[config.mk]
export PLATFORM = ihp-sg13g2
export DESIGN_NAME = tile_writeback
export DESIGN_NICKNAME = d
export VERILOG_FILES = /design/src/rtl/tile_writeback_pkg.sv /design/src/rtl/tile_wb_fifo.sv /design/src/rtl/tile_writeback.sv
export SDC_FILE = /design/constraint.sdc
export NUM_CORES = 1
export LEC_CHECK = 0
export BUFFER_PORTS_ARGS = -buffer_cell sg13g2_buf_4
export CORE_MARGIN = 18
export CORE_UTILIZATION = 45
export CTS_CLUSTER_SIZE = 4
export DETAILED_ROUTE_END_ITERATION = 16
export PLACE_DENSITY = 0.66
export SLEW_MARGIN = 40
export SYNTH_ARGS = -nofsm -noshare
export SYNTH_HDL_FRONTEND = slang
export SYNTH_SLANG_ARGS = --single-unit
export TNS_END_PERCENT = 1
[constraint.sdc]
create_clock -name clk -period 1.5 [get_ports clk]
set_input_delay 0.15 -clock clk [delete_from_list [all_inputs] [get_ports clk]]
set_output_delay 0.15 -clock clk [all_outputs]
set_load 0.01 [all_outputs]
[src/rtl/tile_writeback_pkg.sv]
// Shared constants, state encoding and pixel conversion for the tile writeback path.
// The tile buffer holds u0.10 RGBA entries; the framebuffer side takes packed 8-bit RGBA.
package tile_writeback_pkg;

  localparam int TILE_W      = 32;
  localparam int TILE_H      = 32;
  localparam int TILE_AW     = 10;
  localparam int TILE_PIXELS = TILE_W * TILE_H;
  localparam int U010_MAX    = 1023;

  localparam int CH_W  = 16;
  localparam int R_LSB = 0;
  localparam int G_LSB = 16;
  localparam int B_LSB = 32;
  localparam int A_LSB = 48;

  typedef enum logic [1:0] {
    WB_IDLE  = 2'd0,
    WB_RUN   = 2'd1,
    WB_FLUSH = 2'd2,
    WB_DONE  = 2'd3
  } wb_state_t;

  typedef struct packed {
    logic [15:0] x;
    logic [15:0] y;
    logic [31:0] rgba;
  } fb_pixel_t;

  // Values above 1.0 (anything past 1023) clamp to full intensity.
  function automatic logic [7:0] unorm10_to_u8(input logic [CH_W-1:0] v);
    logic [9:0] sat;
    sat = (v > 16'(U010_MAX)) ? 10'(U010_MAX) : v[9:0];
    return sat[9:2];
  endfunction

endpackage

[src/rtl/tile_wb_fifo.sv]
// Small synchronous FIFO holding converted pixels until the framebuffer writer accepts them.
// The head reads as zero while empty so the downstream bus is quiet between tiles.
module tile_wb_fifo #(
  parameter int WIDTH = 64,
  parameter int DEPTH = 4
) (
  input  logic                     clk,
  input  logic                     reset,
  input  logic                     push,
  input  logic [WIDTH-1:0]         push_data,
  input  logic                     pop,
  output logic [WIDTH-1:0]         head,
  output logic [$clog2(DEPTH):0]   count,
  output logic                     full,
  output logic                     empty
);

  localparam int PW = $clog2(DEPTH);

  logic [WIDTH-1:0] mem [DEPTH];
  logic [PW-1:0]    wr_ptr;
  logic [PW-1:0]    rd_ptr;
  logic             do_push;
  logic             do_pop;

  assign do_push = push && !full;
  assign do_pop  = pop && !empty;

  // Pointers wrap naturally because DEPTH is a power of two.
  always_ff @(posedge clk) begin
    if (reset) begin
      wr_ptr <= '0;
      rd_ptr <= '0;
      count  <= '0;
    end else begin
      if (do_push) wr_ptr <= wr_ptr + PW'(1);
      if (do_pop)  rd_ptr <= rd_ptr + PW'(1);
      case ({do_push, do_pop})
        2'b10:   count <= count + (PW+1)'(1);
        2'b01:   count <= count - (PW+1)'(1);
        default: count <= count;
      endcase
    end
  end

  always_ff @(posedge clk) begin
    if (do_push) mem[wr_ptr] <= push_data;
  end

  assign empty = (count == '0);
  assign full  = (count == (PW+1)'(DEPTH));
  assign head  = empty ? '0 : mem[rd_ptr];

endmodule

[src/rtl/tile_writeback.sv]
// Drains a finished tile buffer to the framebuffer writer in row-major order,
// clearing each entry to the background value right after it has been read.
module tile_writeback
  import tile_writeback_pkg::*;
#(
  parameter logic [63:0] CLEAR_RGBA = 64'h0,
  parameter int          FIFO_DEPTH = 4
) (
  input  logic                clk,
  input  logic                reset,
  input  logic [15:0]         tile_px,
  input  logic [15:0]         tile_py,
  input  logic                start,
  output logic                busy,
  output logic                done,
  output logic [TILE_AW-1:0]  tb_rd_addr,
  input  logic [63:0]         tb_rd_data,
  output logic [TILE_AW-1:0]  tb_wr_addr,
  output logic [63:0]         tb_wr_data,
  output logic                tb_wr_en,
  output logic                fb_valid,
  input  logic                fb_ready,
  output logic [15:0]         fb_x,
  output logic [15:0]         fb_y,
  output logic [31:0]         fb_rgba
);

  localparam int CW = $clog2(FIFO_DEPTH) + 1;
  localparam int XW = $clog2(TILE_W);

  wb_state_t          state_q;
  wb_state_t          state_d;
  logic [TILE_AW-1:0] rd_addr;
  logic [TILE_AW-1:0] cap_addr;
  logic               cap_valid;
  logic [15:0]        org_x;
  logic [15:0]        org_y;
  logic [CW-1:0]      fifo_count;
  logic               fifo_full;
  logic               fifo_empty;
  logic               fifo_pop;
  logic [CW:0]        credit_used;
  logic               issue;
  logic               last_issue;
  logic               flush_last;
  logic               unused_full;
  fb_pixel_t          push_px;
  fb_pixel_t          head_px;

  // A read in flight already owns a FIFO slot, so the FIFO can never overflow.
  assign credit_used = {1'b0, fifo_count} + {{CW{1'b0}}, cap_valid};
  assign issue       = (state_q == WB_RUN) && (credit_used < (CW+1)'(FIFO_DEPTH));
  assign last_issue  = issue && (rd_addr == TILE_AW'(TILE_PIXELS - 1));

  assign fb_valid = !fifo_empty;
  assign fifo_pop = fb_valid && fb_ready;

  // Looking ahead at the final accept lets done follow it on the very next cycle.
  assign flush_last = !cap_valid &&
                      (fifo_empty || (fifo_count == CW'(1) && fifo_pop));

  always_ff @(posedge clk) begin
    if (reset) state_q <= WB_IDLE;
    else       state_q <= state_d;
  end

  always_comb begin
    state_d = state_q;
    case (state_q)
      WB_IDLE:  if (start) state_d = WB_RUN;
      WB_RUN:   if (last_issue) state_d = WB_FLUSH;
      WB_FLUSH: if (flush_last) state_d = WB_DONE;
      WB_DONE:  state_d = WB_IDLE;
      default:  state_d = WB_IDLE;
    endcase
  end

  always_ff @(posedge clk) begin
    if (reset) begin
      rd_addr   <= '0;
      cap_addr  <= '0;
      cap_valid <= 1'b0;
      org_x     <= '0;
      org_y     <= '0;
    end else begin
      cap_valid <= issue;
      if (issue) begin
        cap_addr <= rd_addr;
        rd_addr  <= rd_addr + TILE_AW'(1);
      end
      if (state_q == WB_IDLE && start) begin
        org_x   <= tile_px;
        org_y   <= tile_py;
        rd_addr <= '0;
      end
    end
  end

  always_comb begin
    push_px      = '0;
    push_px.x    = org_x + 16'(cap_addr[XW-1:0]);
    push_px.y    = org_y + 16'(cap_addr[TILE_AW-1:XW]);
    push_px.rgba = {unorm10_to_u8(tb_rd_data[A_LSB +: CH_W]),
                    unorm10_to_u8(tb_rd_data[B_LSB +: CH_W]),
                    unorm10_to_u8(tb_rd_data[G_LSB +: CH_W]),
                    unorm10_to_u8(tb_rd_data[R_LSB +: CH_W])};
  end

  tile_wb_fifo #(
    .WIDTH($bits(fb_pixel_t)),
    .DEPTH(FIFO_DEPTH)
  ) u_fifo (
    .clk       (clk),
    .reset     (reset),
    .push      (cap_valid),
    .push_data (push_px),
    .pop       (fifo_pop),
    .head      (head_px),
    .count     (fifo_count),
    .full      (fifo_full),
    .empty     (fifo_empty)
  );

  assign unused_full = fifo_full;

  assign busy       = (state_q != WB_IDLE);
  assign done       = (state_q == WB_DONE);
  assign tb_rd_addr = rd_addr;
  assign tb_wr_addr = cap_addr;
  assign tb_wr_en   = cap_valid;
  assign tb_wr_data = CLEAR_RGBA;
  assign fb_x       = head_px.x;
  assign fb_y       = head_px.y;
  assign fb_rgba    = head_px.rgba;

endmodule

==> run summary, run 1 <==
status -> finished, violations left
failing checks -> max-fanout violations
Worst Path Required -> 1.35 ns
Site Rows -> 68
total power -> 28.08 mW
leading area contributor after synthesis -> dfrbpq_1
post-synth top area share -> 0.5181
Initial Util -> 0.4550
Reg2Reg Launch Point -> tb_wr_addr[6]
CP cell instances -> buf_8 > buf_4 > mux4_1 > and2_1 > buf_4
nets -> 2581
worst-margin pin slew -> 0.3781 ns
synth warn -> 1
Reg area -> 15690 µm²
Synth Register Bits -> 320
Metal2 WL -> 32610 µm
Iteration-0 DRC Markers -> 678
crit path buf inv count -> 3
io pins -> 252
Synth area leaders -> dfrbpq_1, nand2_1, mux4_1
die height -> 295.3 µm
RSZ-0062 raised after global routing -> true
crit path max fanout -> 7
routability cong. -> 0.5280
largest net degree at the start of global routing -> 17
area of the multi-input gates -> 12550 µm²
flop2flop setup slack -> 0.09 ns
Setup-failing EPs final -> 0
vias in the first global route -> 14143
Post-synth top flop -> dfrbpq_1
hpwl dp -> 45600 µm
Clock transition at path regs -> 0.02 ns
largest family of logic cells by synthesized area -> simple AND/OR/NAND/NOR gates
initial antenna violation count -> 0
xor/xnor share of the synthesized area -> 0.01967
Post-Syn Instances -> 1748
first-pass GRT wire length -> 94480 µm
syn avg cell area -> 17.31 µm²
total CTS buffers -> 97
die width -> 295.3 µm
Worst Hold Launch -> fb_ready
final period utilization -> 0.9443
final hold viol count -> 0
share of layout cells above drive strength 1 -> 0.1678
CTS Root Cell -> buf_8
CTS tree -> built
Clock Sinks -> 320
Filler cells -> 3272
leak pwr -> 1907 nW
max frequency -> 706.0 MHz
Metal3 wire len -> 27140 µm
remaining antenna violation count -> 0
routed len/inst -> 24.43 µm
Max Cap Viol -> 0
maximum vdd drop -> 20.22 mV
Worst-Skew Late Latency -> 0.40 ns
slowest CP cell -> mux4_1
well tap count -> 0
Core ar. -> 66500 µm²
pwr dens -> 674.5 nW/µm²
Global Route Usage Sum -> 0.08884
simple-gate area share of the yosys netlist -> 0.2150
CP Depth -> 5
DR vias -> 13560
mux contribution to synthesized area -> 0.08420
DRT Pass-1 Iters -> 5
Post-synth top cells -> nand2_1, dfrbpq_1, o21ai_1
Synth cell types -> 36
CP endpoint kind -> output port
register area share after synthesis -> 0.5181
Pins Over Slew Limit -> 0
Critical R2R Capture -> u_fifo.mem[1][40]
Rel. slew slack -> 0.8492
drt total wl -> 60560 µm
Critical path destination -> fb_rgba[14]
H-tree depth -> 4
Netlist Area Pre-Place -> 30260 µm²
clk buf depth -> 3
post-synthesis compound-gate area fraction -> 0.09468
Worst EP arrival -> 1.27 ns
port bufs -> 179
worst slack, placed -> -0.007885 ns
max-fanout violation count -> 1
clock skew -> 0.01615 ns
die area -> 87200 µm²
Area growth, synth to finish -> 37.60%
ANT cells -> 0
Metal4 Wirelength -> 806 µm
r2r worst-path depth -> 8
kind of critical path -> flop to output port
vias per inst -> 5.470
drt drc -> 0
startpoint types -> flop
Largest stage delay, worst path -> 0.25 ns
total gr overflow -> 0
most common cell in the netlist -> nand2_1
final setup margin -> 0.08353 ns
worst min path class -> primary input to flop
Critical Path Most Common Cell -> buf_4
Tmin final -> 1.416 ns
Top delay family on crit path -> buffers and inverters
[worst min-delay path, delay by kind of cell]
kind,cells,cell delay [ns]
simple gates,2,0.09
buf+inv,1,0.07
xor+xnor,1,0.08
[flip-flops by register name, summed over array words and instances, names as in the netlist, named ones only]
signal	count
u_fifo.rd_ptr	2
tb_rd_addr	10
u_fifo.mem	256
org_y	16
u_fifo.count	3
tb_wr_addr	10
org_x	16
tb_wr_en	1
u_fifo.wr_ptr	2
state_q	2
[cell usage in the layout (no fill, tap or decap), types with 3 or more instances in the layout]
cell,synthesis,final
a21oi_2,3,3
tiehi,1,320
nor2_1,85,85
mux4_1,64,64
xor2_1,11,11
nor4_1,13,11
buf_1,125,128
nand3b_1,44,44
and2_2,0,7
a221oi_1,7,7
or2_1,18,18
xnor2_1,30,30
buf_16,0,98
nor4_2,2,4
nand3_1,84,84
nand4_1,32,32
buf_2,65,48
buf_4,19,199
nor3_1,4,4
a21oi_1,70,70
and2_1,80,73
nand2_1,383,382
o21ai_1,215,215
inv_1,21,21
dfrbpq_1,320,313
a22oi_1,10,10
tielo,1,64
buf_8,7,40
dlygate4sd3_1,0,52
nand2b_1,5,5
nor2b_1,5,5
dfrbpq_2,0,7
mux2_1,6,6
nor3_2,8,8
[cell type report]
| class | instances | area share |
|---|---|---|
| clock buffer | 97 | 0.1052 |
| inverter | 21 | 0.002746 |
| multi-input combinational | 1189 | 0.3015 |
| sequential | 320 | 0.3769 |
| tie | 384 | 0.06694 |
| timing repair buffer | 468 | 0.1468 |
[layer usage]
| layer | track usage | part of all wire | up-vias |
|---|---|---|---|
| Metal4 | 0 | 0.013 | 2 |
| Metal3 | 0.1466 | 0.45 | 172 |
| Metal2 | 0.2156 | 0.54 | 6066 |
| Metal5 | 0 | 0.000017 | - |
| Metal1 | - | - | 7320 |
[power breakdown]
group,switching (mW),internal (mW)
sequential,0.389,12.9
clock,3.41,9.30
combinational,0.975,1.13
[stage by stage]
step           utilization  hold WS [ns]  cells  instance area (µm²)   TNS, ns
2_1_floorplan            -        0.2553   2130                33030         0
3_3_place_gp        0.5409        0.2710   2326                35970         0
6_report            0.6260       0.03946   2479                41630         0
3_5_place_dp        0.5409        0.2754   2326                35970  -0.01466
4_1_cts             0.6225     0.0009696   2475                41400   -0.4477
5_1_grt             0.6260       0.01518   2479                41630   -0.2119
[kinds of logic after synthesis]
logic type,after synthesis
other cells,2
flops,320
mux,70
simple gates,771
compound gates,307
buf+inv,237
xor+xnor,41
[timing repair]
item | CTS | global route
pin swaps | 1 | 11
endpoints found under the hold margin | 81 | 0
hold buffers | 52 | 0
gates resized for setup | 41 | 40
setup endpoints to repair | 69 | 135
setup buffers | 1 | 4
[how the worst min path moves through the flow]
stage / endpoint / slack, ns / cells past startpoint
after floorplan: org_x[4] / 0.26 / 2
after global placement: u_fifo.mem[2][40] / 0.27 / 2
after detailed placement: u_fifo.mem[2][40] / 0.28 / 2
after CTS: u_fifo.mem[0][11] / 0.001 / 3
after global routing: u_fifo.mem[0][26] / 0.02 / 3
final: flop / 0.04 / 4
No activity file was read; power rests on OpenSTA's default activity.
==> inputs of run 2 (changes only) <==
- PLACE_DENSITY: 0.66 -> default
- PLACE_DENSITY_LB_ADDON: default -> 0.08
==> run summary, run 2 (synthesis results as in run 1) <==
status -> finished, violations left
failing checks -> max-fanout violations
r2r worst-path depth -> 10 (+2)
pwr dens -> 674.1 nW/µm² (about the same)
DRT Pass-1 Iters -> 4 (-1)
slowest CP cell -> dfrbpq_1
Logic pwr share -> 0.075 (about the same)
worst-margin pin slew -> 0.3599 ns (-0.01822 ns)
startpoint types -> flop
Most flops, register -> u_fifo.mem
Psw -> 4.748 mW (-0.61%)
port bufs -> 179 (unchanged)
final period utilization -> 0.9602 (+0.01586)
maximum vdd drop -> 24.24 mV (+20%)
Initial Util -> 0.4550 (unchanged)
total power -> 28.06 mW (about the same)
first-pass GRT wire length -> 94420 µm (about the same)
Metal2 WL -> 31180 µm (-4.4%)
largest net degree at the start of global routing -> 17 (unchanged)
Setup-failing EPs final -> 0 (unchanged)
leak pwr -> 1888 nW (-0.98%)
CP cell instances -> nand2_2 > o21ai_1 > buf_1 > and4_1 > a221oi_1 > buf_8 > buf_8 > buf_8 > or4_1 > nand4_1
Worst EP arrival -> 1.72 ns (+0.45 ns)
share of layout cells above drive strength 1 -> 0.1620 (-0.005821)
Global Route Usage Sum -> 0.08932 (+0.0004848)
Max Cap Viol -> 0 (unchanged)
die area -> 87200 µm² (unchanged)
Largest stage delay, worst path -> 0.22 ns (-0.03 ns)
crit path max fanout -> 8 (+1)
well tap count -> 0 (unchanged)
Internal -> 23.31 mW (about the same)
ANT cells -> 0 (unchanged)
max frequency -> 694.3 MHz (-1.7%)
register share of total power -> 0.473 (about the same)
die height -> 295.3 µm (unchanged)
initial antenna violation count -> 0 (unchanged)
worst slack, placed -> 0.02624 ns (+0.03412 ns)
Setup TNS Final -> 0 ns (unchanged)
Clock transition at path regs -> 0.02 ns (about the same)
Metal4 Wirelength -> 783 µm (-2.9%)
Pins Over Slew Limit -> 0 (unchanged)
routability cong. -> 0.5492 (+4.0%)
kind of critical path -> flop to flop
RSZ-0062 raised after global routing -> true
Site Rows -> 68 (unchanged)
largest registers -> u_fifo.mem x256, org_x x16, org_y x16
max reg flops -> 256 (unchanged)
die width -> 295.3 µm (unchanged)
CTS Root Cell -> buf_8
Rel. slew slack -> 0.8565 (+0.007266)
Area growth, synth to finish -> 37.57% (about the same)
Non-Filler Instances -> 2494 (+0.61%)
io pins -> 252 (unchanged)
Clock Sinks -> 320 (unchanged)
total CTS buffers -> 97 (unchanged)
final setup margin -> 0.05973 ns (-0.02379 ns)
Critical Path Most Common Cell -> buf_8
Hold Path Cell Cnt -> 4 (unchanged)
routed len/inst -> 23.97 µm (-1.9%)
switching share of power -> 0.1692 (-0.0008999)
max-fanout violation count -> 1 (unchanged)
vias per inst -> 5.480 (+0.19%)
H-tree depth -> 4 (unchanged)
drt total wl -> 59790 µm (-1.3%)
Tmin final -> 1.440 ns (+0.02379 ns)
CP endpoint kind -> flop
Metal3 wire len -> 27830 µm (+2.5%)
drt drc -> 0 (unchanged)
nets -> 2596 (+0.58%)
Core ar. -> 66500 µm² (unchanged)
commonest non-fill, non-tap cell in the layout -> nand2_1
remaining antenna violation count -> 0 (unchanged)
total gr overflow -> 0 (unchanged)
commonest non-fill, non-tap cells in the layout -> nand2_1, tiehi, dfrbpq_1, o21ai_1, buf_4
CTS tree -> built
worst min path class -> primary input to flop
clk buf depth -> 3 (unchanged)
hpwl dp -> 45550 µm (-0.13%)
clock skew -> 0.007622 ns (-0.008526 ns)
Worst Path Required -> 1.78 ns (+0.43 ns)
Cells after DPL -> 2326 (unchanged)
Worst-Skew Late Latency -> 0.40 ns (about the same)
DR vias -> 13668 (+0.80%)
final hold viol count -> 0 (unchanged)
clock group share of total power -> 0.453 (about the same)
Iteration-0 DRC Markers -> 583 (-14%)
vias in the first global route -> 14248 (+0.74%)
## run 2: worst paths after layout
check                     from           endpoint  slack [ns]
max                   org_y[0]  u_fifo.mem[0][42]        0.06
min                   fb_ready               flop        0.03
max reg2reg           org_y[0]  u_fifo.mem[0][42]        0.06
min reg2reg  u_fifo.mem[0][53]  u_fifo.mem[0][53]        0.28
## run 2: metal layers
metal   track usage  vias to the layer above  part of all wire
Metal5            0                        -                 0
Metal4    0.0006341                        0             0.013
Metal3       0.1510                      142              0.47
Metal2       0.2117                     6167              0.52
Metal1            -                     7359                 -
## run 2: repair_timing
item	4_1_cts	5_1_grt
hold buffers	51	2
pin swaps	1	8
gates resized for setup	28	33
setup endpoints to repair	64	143
setup buffers	2	17
endpoints found under the hold margin	79	2
## run 2: power by group through the flow
stage / Sequential, mW / Combinational, mW / Clock (mW)
CTS: 13.3 / 2.05 / 12.8
global placement: 13.3 / 1.89 / 0
detailed placement: 13.3 / 1.94 / 0
finish: 13.3 / 2.10 / 12.7
global route: 13.4 / 2.35 / 13.2
floorplan: 13.2 / 1.39 / 0
## run 2: through the flow
step                area [µm²]    util  hold WS [ns]
floorplan                33030       -        0.2553
global placement         35820  0.5387        0.2710
detailed placement       35820  0.5387        0.2754
CTS                      41160  0.6189      0.001813
global route             41620  0.6259      0.006032
finish                   41620  0.6259       0.03410
## run 2: worst max-delay path: cells and delay by family (launching register included)
kind / cells / cell delay, ns
and+or+nand+nor: 4 / 0.47
buffers and inverters: 4 / 0.40
AOI/OAI and AO/OA: 2 / 0.23
DFF: 1 / 0.22
## run 2: layout make-up
| class | instances | area [µm²] |
|---|---|---|
| inverter | 21 | 114.3 |
| fill | 3349 | 24880 |
| multi-input combinational | 1189 | 12530 |
| sequential | 320 | 15690 |
| clock buffer | 97 | 4378 |
| tie | 384 | 2787 |
| timing repair buffer | 483 | 6120 |
==> inputs of run 3 (changes only) <==
- BUFFER_PORTS_ARGS: -buffer_cell sg13g2_buf_4 -> default
- DONT_BUFFER_PORTS: default -> 1
- SYNTH_HIERARCHICAL: default -> 1
==> run summary, run 3 <==
commonest non-fill, non-tap cells in the layout -> tiehi, dfrbpq_1, mux2_1, nand2_1, buf_16
routability cong. -> 0.5523 (+0.56%)
total gr overflow -> 0 (unchanged)
die width -> 288.3 µm (-2.4%)
Hold Path Cell Cnt -> 2 (-2)
Worst Path Required -> 1.77 ns (about the same)
port bufs -> 0 (-100%)
remaining antenna violation count -> 0 (unchanged)
Top delay family on crit path -> simple AND/OR/NAND/NOR gates
clock skew -> 0.008970 ns (+0.001348 ns)
Critical R2R Capture -> u_fifo/mem[2][46]
r2r worst-path depth -> 9 (-1)
final hold viol count -> 0 (unchanged)
Area growth, synth to finish -> 28.11%
Setup-failing EPs final -> 0 (unchanged)
CP cell instances -> a22oi_1 > or2_1 > a221oi_1 > buf_2 > and4_1 > nand2_1 > xnor2_1 > buf_2 > mux2_1
final setup margin -> 0.05484 ns (-0.004895 ns)
die height -> 288.3 µm (-2.4%)
Finished Core Util -> 0.5839 (-0.04196)
maximum vdd drop -> 11.85 mV (-51%)
Most flops, register -> u_fifo/mem
status -> finished, violations left
Netlist Area Pre-Place -> 28650 µm² (-5.3%)
routed len/inst -> 28.27 µm (+18%)
vias in the first global route -> 10549 (-26%)
vias per inst -> 5.338 (-2.6%)
Post-Syn Instances -> 1214 (-31%)
max reg flops -> 256 (unchanged)
max frequency -> 692.0 MHz (-0.34%)
DR vias -> 9433 (-31%)
Initial Util -> 0.4558 (+0.0008317)
CP Depth -> 9 (-1)
failing checks -> max-fanout violations
synth warn -> 4 (+3)
CP endpoint kind -> flop
slowest CP cell -> and4_1
CTS Root Cell -> buf_8
H-tree depth -> 4 (unchanged)
Reg2Reg Launch Point -> org_y[0]
Critical Path Most Common Cell -> buf_2
Clock transition at path regs -> 0.02 ns (about the same)
Cells after DPL -> 1585 (-32%)
crit path buf inv count -> 2 (-2)
Clock Sinks -> 320 (unchanged)
Iteration-0 DRC Markers -> 318 (-45%)
well tap count -> 0 (unchanged)
Worst-Skew Late Latency -> 0.40 ns (about the same)
syn avg cell area -> 23.60 µm² (+36%)
Filler cells -> 3057 (-8.7%)
ANT cells -> 0 (unchanged)
Core ar. -> 62870 µm² (-5.5%)
Worst EP arrival -> 1.72 ns (about the same)
die area -> 83140 µm² (-4.7%)
drt total wl -> 49960 µm (-16%)
flop2flop setup slack -> 0.05 ns (about the same)
Pins Over Slew Limit -> 0 (unchanged)
Rel. slew slack -> 0.8933 (+0.03683)
Global Route Usage Sum -> 0.07784 (-0.01148)
initial antenna violation count -> 0 (unchanged)
RSZ-0062 raised after global routing -> true
largest registers -> u_fifo/mem x256, org_x x16, org_y x16
Hold EP -> u_fifo/mem[2][14]
hpwl dp -> 37250 µm (-18%)
startpoint types -> flop
commonest non-fill, non-tap cell in the layout -> tiehi
Largest stage delay, worst path -> 0.19 ns (-0.03 ns)
total CTS buffers -> 97 (unchanged)
leak pwr -> 1943 nW (+2.9%)
Max Cap Viol -> 0 (unchanged)
worst-margin pin slew -> 0.2676 ns (-0.09236 ns)
drt drc -> 0 (unchanged)
DRT Pass-1 Iters -> 4 (unchanged)
crit path max fanout -> 6 (-2)
io pins -> 252 (unchanged)
final period utilization -> 0.9634 (+0.003264)
share of layout cells above drive strength 1 -> 0.1007 (-0.06125)
crit path from -> org_y[0]
Site Rows -> 66 (-2.9%)
first-pass GRT wire length -> 76080 µm (-19%)
CTS tree -> built
clk buf depth -> 3 (unchanged)
pwr dens -> 740.8 nW/µm² (+9.9%)
total power -> 27.20 mW (-3.1%)
nets -> 1869 (-28%)
worst min path class -> primary input to flop
Non-Filler Instances -> 1767 (-29%)
max-fanout violation count -> 1 (unchanged)
kind of critical path -> flop to flop
Tmin final -> 1.445 ns (+0.004895 ns)
largest net degree at the start of global routing -> 56 (+39)
worst slack, placed -> -0.01847 ns (-0.04471 ns)
Worst Hold Launch -> tb_rd_data[24]
-- run 3: cell type report --
type | instances | area, µm² | share of cell area
clock buffers | 97 | 4378 | 0.1193
inverters | 5 | 27.22 | 0.0007414
multi-input cells | 750 | 11190 | 0.3048
flip-flops and latches | 320 | 15690 | 0.4273
tie cells | 384 | 2787 | 0.07592
repair buffers | 211 | 2642 | 0.07196
-- run 3: stage by stage --
stage	hold slack (ns)	setup TNS (ns)	instance area, µm²
after floorplan	0.2558	0	31420
after global placement	0.2211	-0.006790	30920
after detailed placement	0.2249	-0.06092	30920
after CTS	0.004609	-0.7533	36430
after global routing	0.005912	-1.506	36710
final	0.04648	0	36710
-- run 3: metal layers --
layer,vias up,routed length [µm],global-route usage
Metal1,5270,-,-
Metal5,-,0,0
Metal3,21,23930,0.1354
Metal2,4142,25840,0.1794
Metal4,0,183,0.0007182
-- run 3: what timing repair did --
| action | 4_1_cts | 5_1_grt |
|---|---|---|
| endpoints found under the setup margin | 73 | 99 |
| hold buffers | 65 | 0 |
| pin swaps | 3 | 11 |
| setup buffers | 0 | 11 |
| resized for setup | 17 | 24 |
| endpoints found under the hold margin | 167 | 0 |
-- run 3: worst max path at each step --
stage	end	slack, ns
5_1_grt	u_fifo/mem[0][46]	-0.09
2_1_floorplan	u_fifo/mem[3][47]	0.04
4_1_cts	fb_rgba[27]	-0.06
6_report	u_fifo/mem[2][46]	0.05
3_3_place_gp	u_fifo/mem[3][43]	-0.007
3_5_place_dp	u_fifo/mem[0][43]	-0.02
-- run 3: power by group --
group,internal (mW),switching [mW]
clock network,9.30,3.36
registers,12.7,0.348
logic,0.917,0.578
total,22.9,4.29
